==> src/rtl/gray_tracker.sv <==
// gray_tracker: resynchronizes a Gray-coded count from another clock domain,
// converts it to binary and classifies each change as +1, -1 or an illegal jump.
// Ports:
//   clk      rising-edge clock
//   reset    asynchronous, active-high reset
//   g_in     Gray-coded count, asynchronous to clk
//   err_clr  clears the sticky fault (only acted on while faulted)
//   b        registered binary value of the synchronized count
//   step_up  one-cycle pulse on a +1 step
//   step_dn  one-cycle pulse on a -1 step
//   fault    sticky illegal-jump flag
//   laps     signed-direction wrap counter, modulo 256
module gray_tracker #(
   parameter int bit_size = 3
) (
   input  logic                clk,
   input  logic                reset,
   input  logic [bit_size-1:0] g_in,
   input  logic                err_clr,
   output logic [bit_size-1:0] b,
   output logic                step_up,
   output logic                step_dn,
   output logic                fault,
   output logic [7:0]          laps
);

   localparam logic [bit_size-1:0] ONES = '1;
   localparam logic [bit_size-1:0] ZERO = '0;
   localparam logic [bit_size-1:0] ONE  = bit_size'(1);

   typedef enum logic [1:0] {
      S_INIT,
      S_TRACK,
      S_FAULT
   } state_t;

   state_t              state;
   logic [1:0]          fill;
   logic [bit_size-1:0] s1;
   logic [bit_size-1:0] s2;
   logic [bit_size-1:0] bin_c;
   logic [bit_size-1:0] d;

   // Each binary bit is the XOR of all Gray bits at or above it,
   // i.e. the unrolled form of bin[i] = bin[i+1] ^ gray[i].
   for (genvar i = 0; i < bit_size; i++) begin : g_dec
      assign bin_c[i] = ^s2[bit_size-1:i];
   end

   assign d = bin_c - b;

   always_ff @(posedge clk or posedge reset) begin
      if (reset) begin
         s1 <= '0;
         s2 <= '0;
      end else begin
         s1 <= g_in;
         s2 <= s1;
      end
   end

   always_ff @(posedge clk or posedge reset) begin
      if (reset) begin
         state   <= S_INIT;
         fill    <= 2'd0;
         b       <= '0;
         step_up <= 1'b0;
         step_dn <= 1'b0;
         fault   <= 1'b0;
         laps    <= 8'd0;
      end else begin
         step_up <= 1'b0;
         step_dn <= 1'b0;
         case (state)
            S_INIT: begin
               // Two edges to fill s1/s2, the third loads b silently.
               if (fill == 2'd2) begin
                  b     <= bin_c;
                  state <= S_TRACK;
               end else begin
                  fill <= fill + 2'd1;
               end
            end
            S_TRACK: begin
               b <= bin_c;
               if (d == ZERO) begin
                  // unchanged
               end else if (d == ONE) begin
                  step_up <= 1'b1;
                  if (b == ONES && bin_c == ZERO)
                     laps <= laps + 8'd1;
               end else if (d == ONES) begin
                  step_dn <= 1'b1;
                  if (b == ZERO && bin_c == ONES)
                     laps <= laps - 8'd1;
               end else begin
                  // err_clr is deliberately not looked at here, so a jump
                  // coinciding with a clear still latches the fault.
                  fault <= 1'b1;
                  state <= S_FAULT;
               end
            end
            S_FAULT: begin
               b <= bin_c;
               if (err_clr) begin
                  fault <= 1'b0;
                  state <= S_TRACK;
               end
            end
            default: begin
               state <= S_INIT;
               fill  <= 2'd0;
            end
         endcase
      end
   end

endmodule

==> config.mk <==
export PLATFORM = ihp-sg13g2
export DESIGN_NAME = gray_tracker
export DESIGN_NICKNAME = d
export VERILOG_FILES = /design/src/rtl/gray_tracker.sv
export SDC_FILE = /design/constraint.sdc
export NUM_CORES = 1
export LEC_CHECK = 0
export BUFFER_PORTS_ARGS = -buffer_cell sg13g2_buf_2
export CORE_UTILIZATION = 35
export CTS_BUF_LIST = sg13g2_buf_4 sg13g2_buf_8
export CTS_CLUSTER_DIAMETER = 150
export DETAILED_ROUTE_END_ITERATION = 10
export PLACE_DENSITY = 0.62
export SETUP_SLACK_MARGIN = 0.15
export SYNTH_ARGS = -nofsm -noshare
export SYNTH_HDL_FRONTEND = slang
export SYNTH_SLANG_ARGS = --single-unit
==> constraint.sdc <==
create_clock -name clk -period 2.7 [get_ports clk]
set_input_delay 0.27 -clock clk [delete_from_list [all_inputs] [get_ports clk]]
set_output_delay 0.27 -clock clk [all_outputs]
set_load 0.03 [all_outputs]
# After elaboration in Yosys (flattened, before gate mapping)
# Index checks and enable logic that the tools add are counted.
[word_totals]
ff_bits = 24
latch_bits = 0
ramBits = 0
romBits = 0
inputBits = 6
output_inout_bits = 14
n_memories = 0
[op_classes]
add_sub_neg = 4
mul = 0
n_div = 0
order_cmp = 0
eq_ne = 14
n_shift = 0
mux = 26
bitwise = 2
reduce_logical = 18
[ops]
columns = ["operator", "n"]
rows = [
  ["two-way mux 8 bit", 4],
  ["AND reduction 5 bit", 3],
  ["two-way mux 2 bit", 6],
  ["inequality test 2 bit, second input constant", 6],
  ["two-way mux 1 bit", 11],
  ["equality test 3 bit, second input constant", 3],
  ["zero test 3 bit", 3],
  ["adder 8 x 1 -> 8 bit, second input constant", 1],
  ["nonzero test 2 bit", 4],
  ["subtractor 8 x 1 -> 8 bit, second input constant", 1],
  ["case mux 2 bit (3 select lines)", 1],
  ["case mux 3 bit (2 select lines)", 1],
  ["equality test 2 bit, second input constant", 2],
  ["case mux 2 bit (2 select lines)", 1],
  ["AND reduction 2 bit", 2],
  ["equality test 3 x 1 -> 1 bit, second input constant", 1],
  ["two-way mux 3 bit", 1],
  ["parity 3 bit", 1],
  ["subtractor 3 bit", 1],
  ["adder 2 x 1 -> 2 bit, second input constant", 1],
  ["equality test 2 x 1 -> 1 bit, second input constant", 1],
  ["logical AND 1 bit", 2],
  ["zero test 2 bit", 1],
  ["inequality test 2 x 1 -> 1 bit, second input constant", 1],
  ["other kinds (4)", 5],
]

# Logic depth before layout (Yosys ltp)
# Gate-level depths: netlist of the first run.
[logic_depth]
depth_word = 7
ltp_mapped = 9
mapped_depth_nobuf = 6

# Least setup slack after synthesis of the first run
# OpenSTA, ideal clock, no wires.
[synth_timing]
path_type = "reg2reg"
startpoint = "reg b[2]"
endpoint = "reg laps[4]"
setup_time_ns = 0.129
arrival_ns = 1.257
t_required_ns = 2.571
path_slack_ns = 1.313
stages_incl_launch_ff = 10
path_buffers = 3
cell_sequence = "dfrbpq_1 > buf_16 > or2_1 > o21ai_1 > a22oi_1 > buf_4 > buf_16 > a21o_1 > a221oi_1 > xnor2_1"
[synth_between]
elab_chain_cells = 4
word_cells_on_any_way = 14
classes_between = "add/sub (1); eq/ne (4); mux (1); bitwise (1); reduce/logical (7)"
[synth_lines]
columns = ["item", "line", "text"]
rows = [
  ["start, declared", "20", "output logic [bit_size-1:0] b,"],
  ["start signal, assigned", "78", "b <= bin_c;"],
  ["start signal, assigned", "85", "b <= bin_c;"],
  ["start signal, assigned", "104", "b <= bin_c;"],
  ["subtractor 3 bit, or another cell as far along", "50", "assign d = bin_c - b;"],
  ["equality test 3 x 1 -> 1 bit, or another cell as far along", "88", "end else if (d == ONE) begin"],
  ["inequality test 2 x 1 -> 1 bit (no line), or another cell as far along", "n/a", ""],
  ["AND reduction 5 bit (no line)", "n/a", ""],
  ["end signal, assigned", "91", "laps <= laps + 8'd1;"],
  ["end signal, assigned", "95", "laps <= laps - 8'd1;"],
  ["end, declared", "24", "output logic [7:0] laps"],
]
# Several ways; a longest one is shown, not always the timed one.
# A chain may end at the register's enable or synchronous reset.

# Worst setup path after layout of the first run
[layout_timing]
startpoint = "reg s2[2]"
endpoint = "reg laps[3]"
[layout_between]
elab_chain_cells = 5
word_cells_on_any_way = 16
classes_between = "add/sub (1); eq/ne (4); mux (1); bitwise (1); reduce/logical (9)"
[layout_lines]
columns = ["item", "line", "text"]
rows = [
  ["start, declared", "40", "logic [bit_size-1:0] s2;"],
  ["start signal, assigned", "55", "s2 <= '0;"],
  ["start signal, assigned", "58", "s2 <= s1;"],
  ["parity 3 bit or parity 2 bit (tied branches)", "47", "assign bin_c[i] = ^s2[bit_size-1:i];"],
  ["subtractor 3 bit, or another cell as far along", "50", ""],
  ["equality test 3 x 1 -> 1 bit, or another cell as far along", "88", ""],
  ["inequality test 2 x 1 -> 1 bit (no line), or another cell as far along", "n/a", ""],
  ["AND reduction 5 bit (no line)", "n/a", ""],
]
# Several ways; a longest one is shown, not always the timed one.

==> metrics.md, run 1 <==
| Metric | Value |
|---|---|
| Outcome | complete, no violations |
| Wl on Metal2 | ~2.4 mm |
| CTS Buffer Depth | 2 |
| Number of global-route vias before repair | roughly 1300 |
| Max-fanout violation count | 0 |
| # clock sinks | 24 |
| CP Capture Type | flip-flop |
| Slew @ Worst Pin | 350 ps |
| DR iter-0 viols | 93 |
| Final Setup Violations | 0 |
| Total routed wirelength | ~4.4 mm |
| Largest net degree at the start of global routing | 9 |
| Drt drc | 0 |
| CP max stage cell | a22oi_1 |
| Warnings from Yosys | 1 |
| DR pass1 iterations | 4 |
| Reg2Reg Depth | 8 |
| Initial antenna violation count | 0 |
| Gr usage total | 0.0415 |
| Critical Path Most Common Cell | buf_1 |
| Commonest non-fill, non-tap cells in the layout | dfrbpq_1, buf_2, buf_1 |
| H-Tree Level Count | 2 |
| Root buf cell | buf_4 |
| Setup TNS | 0 ps |
| Yosys cell types | 27 |
| CP Depth | 8 |
| N_diodes | 0 |
| Detail Route Metal3 WL | 1.95 mm |
| Die Y | ~120 um |
| Peak supply drop | roughly 2.9 mV |
| Fillers | 509 |
| Crit path launch | s2[2] |
| Setup Skew | slightly above 7 ps |
| Power per cell area | between 400 and 500 mW/mm2 |
| Post-layout nets | 206 |
| Antenna viol nets, final | 0 |
| Leak | roughly 310 nW |
| Reg2reg start | s2[2] |
| Metal4 wire length | between 60 and 70 um |
| Grt peak-use layer | Metal2 |
| Core region area | ~0.0078 mm2 |
| Final GP Congestion | 0.462 |
| Fin crit period | roughly 1700 ps |
| IO Count | 20 |
| GR Layer Usage Metal4 | 0 |
| CP arrival | roughly 1800 ps |
| Vias | about 1200 |
| Post-synth top area cell | dfrbpq_1 |
| HPWL Detailed | about 3.3 mm |
| Area share of the leading cell type in the synthesized netlist | 0.417 |
| Maximum clock rate | 582 MHz |
| Crit Path Category | reg -> reg |
| End point of the critical path | laps[3] |
| Crit path buf inv count | 2 |
| Layout cell share with drive strength beyond 1 | 0.131 |
| Buffers on Ports | 19 |
| CP max FO | 8 |
| Leading cell type in the layout, fill and taps excluded | dfrbpq_1 |
| Site Rows | 23 |
| WHS | 167 ps |
| Slew HR | 0.861 |
| Final slew viol count | 0 |
| Die Width | ~120 um |
| Syn-to-layout area delta | 2.83% |
| DR vias/cell | 6.28 |
| Worst skew pair latency | between 150 and 200 ps |
| Hold bufs inserted after CTS | 0 |
| Synth Cell Area | 0.00282 mm2 |
| Final Cycle Share | 0.636 |
| Tap cells | 0 |
| Final global-route overflow total | 0 |
| Final hold viol count | 0 |
| Metal2 Track Usage GR | 0.104 |
| Metal3 Usage GRT | 0.0665 |
| Number of max-cap violations | 0 |
| Sequential fraction of the synthesis area | 0.417 |
| Post-Syn Area per Cell | 16.2 um2 |
| RSZ-0062 raised after global routing | no |
| Crit path largest cell delay | 280 ps |
| Cell count after synthesis | ~170 |
| Routed WL per cell | approximately 22 um |
| Syn Nets | 180 |
| R2R setup slack | a little under 1000 ps |
| CTS tree | done |
| CTS resizes | 0 |
| Post CTS Setup Buffer Count | 0 |
| Worst setup SP type | flip-flop |
| Clock Pin Slew Worst Setup and Hold Paths | roughly 50 ps |
| Synthesized flop and latch total | 24 |
| Hold WC Path Type | in -> reg |
| CP delay by family, top | compound AO/OA/AOI/OAI gates |
| Reg-to-Reg End | laps[3] |
| CTS Buf Count | 5 |
| Crit path required time | 2770 ps |
| First-pass GRT wire length | approximately 7.4 mm |
| CP Cell Sequence | buf_1 -> or2_1 -> o21ai_1 -> a22oi_1 -> buf_1 -> nand3_1 -> a221oi_1 -> xor2_1 |
| Initial Util | 0.363 |
| Top post-synthesis cells by area | dfrbpq_1, buf_4, nand3_1, o21ai_1, a221oi_1 |
| Total die area | around 0.016 mm2 |
## kinds of logic after synthesis
kind of cell,after synthesis,synth area share
simple gates,68,0.215
compound gates,40,0.156
xor+xnor,14,0.0720
buf+inv,24,0.114
mux,4,0.0264
flops,24,0.417
## per-stage QoR
step / std cells / cell area, um2 / worst slack, ps / total power [mW] / util
after floorplan: 174 / 2820 / 1310 / 1.20 / -
after global placement: 193 / 2830 / 1070 / 1.29 / 0.364
after detailed placement: 193 / 2830 / 1000 / 1.29 / 0.364
after CTS: 198 / 2900 / 1010 / 1.43 / 0.374
after global routing: 198 / 2900 / 854 / 1.52 / 0.374
final: 198 / 2900 / 982 / 1.42 / 0.374
## metal layers
metal | vias to the layer above | share of wire
Metal5 | - | 0
Metal3 | 11 | 0.44
Metal2 | 555 | 0.54
Metal1 | 677 | -
Metal4 | 0 | 0.014
## worst min-delay path by stage
stage          endpoint  depth (start not counted)    start  slack (ps)
2_1_floorplan     s2[0]                          0    s1[0]         180
3_3_place_gp      s2[0]                          0    s1[0]         180
3_5_place_dp      s2[0]                          0    s1[0]         180
4_1_cts           s1[2]                          1  g_in[2]         160
5_1_grt           s1[2]                          1  g_in[2]         150
6_report          s1[2]                          1  g_in[2]         170
## synth_stat cells (all sizes together)
library cell / n
buf: 15
and3: 2
and2: 6
xnor2: 8
nor4: 3
xor2: 6
nor3: 6
inv: 9
a221oi: 8
a22oi: 2
a21oi: 9
nand4: 5
nand2: 11
mux2: 4
dfrbpq: 24
a21o: 8
nor2: 9
nand2b: 6
or2: 1
nor2b: 6
nand3: 13
o21ai: 13
## area by class of cell
class,instances,area (um2),share of cell area
multi-input cells,126,1320,0.456
flip-flops and latches,24,1180,0.405
repair buffers,34,281,0.0969
clock buffers,5,72.6,0.0250
inverters,9,49.0,0.0169
## sequential cells by signal, summed over array words and instances (netlist names), 2 cells and up
register  count
laps          8
b             3
s1            3
fill          2
s2            3
state         2
## report_power, final
part / total [mW] / internal (mW) / switching, mW
Combinational: 0.557 / 0.222 / 0.335
Sequential: 0.721 / 0.639 / 0.0818
Clock: 0.145 / 0.0684 / 0.0760
Total: 1.42 / 0.930 / 0.492
Power figures use the tool's default switching activity.
==> run 2: changes to the inputs <==
clock period = 1.65 ns   (was 2.7 ns; I/O delays follow)
==> run 2 against run 1 <==
  * Sequential power is 66% higher
  * Total power is 65% higher
  * Global-route usage is 0.15 points higher
  * First-iteration DRC count is 29% higher
  * Register-to-register slack worse by 720 ps
  * Largest cell class unchanged
  * Core utilization is 0.82 points higher
  * Clock power is 60% higher
  * Critical path depth is 1 lower
  * Critical endpoint is now laps[5]
==> metrics.md, run 2 (synthesis results as in run 1) <==
| Metric | Value |
|---|---|
| Outcome | complete, no violations |
| Die Width | 125 um (unchanged) |
| Final Cycle Share | 0.841 (+0.205) |
| First-pass GRT wire length | 7.50 mm (+0.97%) |
| Root buf cell | buf_4 |
| Peak supply drop | 6.03 mV (+110%) |
| Power per cell area | 793 mW/mm2 (+62%) |
| Final hold viol count | 0 (unchanged) |
| Commonest non-fill, non-tap cells in the layout | buf_2, dfrbpq_1, buf_1 |
| CTS Buf Count | 5 (unchanged) |
| Detail Route Metal3 WL | 1.97 mm (+1.3%) |
| Buffers on Ports | 19 (unchanged) |
| Slew HR | 0.875 (+0.0141) |
| Maximum clock rate | 720 MHz (+24%) |
| # clock sinks | 24 (unchanged) |
| CP arrival | 1460 ps (-330 ps) |
| Fillers | 506 (-0.59%) |
| Setup TNS | 0 ps (unchanged) |
| CP Capture Type | flip-flop |
| Number of flip-flops in the largest register | 8 (unchanged) |
| Number of global-route vias before repair | 1282 (+1.3%) |
| Final slew viol count | 0 (unchanged) |
| Metal4 wire length | 174 um (+180%) |
| Antenna viol nets, final | 0 (unchanged) |
| CP Cell Sequence | nor2b_1 -> mux2_1 -> a22oi_1 -> buf_2 -> nand4_1 -> a221oi_1 -> xor2_1 |
| Routed WL per cell | 21.9 um (-1.6%) |
| Total die area | 0.0156 mm2 (unchanged) |
| Final GP Congestion | 0.463 (+0.19%) |
| Worst setup SP type | flip-flop |
| Initial antenna violation count | 0 (unchanged) |
| DR iter-0 viols | 120 (+29%) |
| Drt drc | 0 (unchanged) |
| Biggest register | laps |
| Die Y | 125 um (unchanged) |
| Vias | 1277 (+2.7%) |
| Syn-to-layout area delta | 5.08% |
| Slew @ Worst Pin | 314 ps (-35.2 ps) |
| Leak | 311 nW (-0.38%) |
| DR vias/cell | 6.23 (-0.77%) |
| Crit path buf inv count | 1 (-1) |
| H-Tree Level Count | 2 (unchanged) |
| WHS | 58.4 ps (-108 ps) |
| Max-fanout violation count | 0 (unchanged) |
| N_diodes | 0 (unchanged) |
| Crit path required time | 1720 ps (-1050 ps) |
| Fin crit period | 1390 ps (-329 ps) |
| CP max FO | 7 (-1) |
| Worst skew pair latency | 190 ps (about the same) |
| Clock Pin Slew Worst Setup and Hold Paths | 50 ps (about the same) |
| IO Count | 20 (unchanged) |
| Post-layout nets | 213 (+3.4%) |
| HPWL Detailed | 3.34 mm (+0.43%) |
| DR pass1 iterations | 4 (unchanged) |
| Final Setup Violations | 0 (unchanged) |
| Leading cell type in the layout, fill and taps excluded | buf_2 |
| RSZ-0062 raised after global routing | yes |
| Final global-route overflow total | 0 (unchanged) |
| CP max stage cell | dfrbpq_1 |
| CTS tree | done |
| Hold WC Path Type | in -> reg |
| Site Rows | 23 (unchanged) |
| Number of max-cap violations | 0 (unchanged) |
| Tap cells | 0 (unchanged) |
| CP delay by family, top | compound AO/OA/AOI/OAI gates |
| Core region area | 0.00776 mm2 (unchanged) |
| Total routed wirelength | 4.48 mm (+1.9%) |
| Initial Util | 0.363 (unchanged) |
| Wl on Metal2 | 2.33 mm (-2.2%) |
| Crit Path Category | reg -> reg |
| Crit path largest cell delay | 240 ps (-40 ps) |
| Largest net degree at the start of global routing | 9 (unchanged) |
| Layout cell share with drive strength beyond 1 | 0.161 (+0.0297) |
| Gr usage total | 0.0430 (+0.00151) |
| CTS Buffer Depth | 2 (unchanged) |
| Setup Skew | 4.10 ps (-3.09 ps) |
run 2: changes by cell type in the layout (fill, tap and decap cells not counted), sizes merged:
| cell | delta |
|---|---|
| buf | +7 |
run 2: where the power goes:
group | total [mW] | internal [mW] | switching [mW]
clock network | 0.232 | 0.112 | 0.120
registers | 1.20 | 1.05 | 0.143
logic | 0.923 | 0.379 | 0.544
total | 2.35 | 1.54 | 0.807
run 2: worst reg2reg max path: stages (launching register included):
cell and delay, ps:
dfrbpq_1 240, nor2b_1 130, mux2_1 130, a22oi_1 170, buf_2 160, nand4_1 120, a221oi_1 200, xor2_1 130
run 2: final timing paths:
path                              start  endpoint  slack [ps]  cells after the start
worst min register to register    s1[1]     s2[1]         190                      0
worst max register to register    s2[1]   laps[5]         260                      7
worst max-delay path              s2[1]   laps[5]         260                      7
min in group asynchronous         reset  state[1]         450                      3
max in group asynchronous         reset   laps[3]        1170                      3
worst min-delay path            g_in[1]     s1[1]          60                      1
run 2: layout make-up:
| type | instances | area, um2 | share of cell area |
|---|---|---|---|
| Timing Repair Buffer | 41 | 337 | 0.114 |
| Sequential cell | 24 | 1180 | 0.398 |
| Inverter | 9 | 50.8 | 0.0171 |
| Clock buffer | 5 | 72.6 | 0.0245 |
| Multi-Input combinational cell | 126 | 1320 | 0.446 |
run 2: metrics by stage:
step | cells | setup slack, ps | util | total power [mW] | cell area [um2]
floorplan | 174 | 263 | - | 1.97 | 2820
global placement | 196 | 226 | 0.368 | 2.11 | 2850
detailed placement | 196 | 226 | 0.368 | 2.11 | 2850
CTS | 201 | 195 | 0.377 | 2.35 | 2930
global route | 205 | 124 | 0.382 | 2.53 | 2960
finish | 205 | 262 | 0.382 | 2.35 | 2960
run 2: routing by layer:
metal	vias up	global-route usage	part of all wire
Metal1	688	-	-
Metal2	556	0.109	0.52
Metal3	33	0.0681	0.44
Metal4	0	0	0.039
Metal5	-	0	0
run 2: timing repair:
action,in CTS,in global routing
setup endpoints to repair,0,7
resized for setup,0,5
setup buffers,0,4
hold buffers,0,0
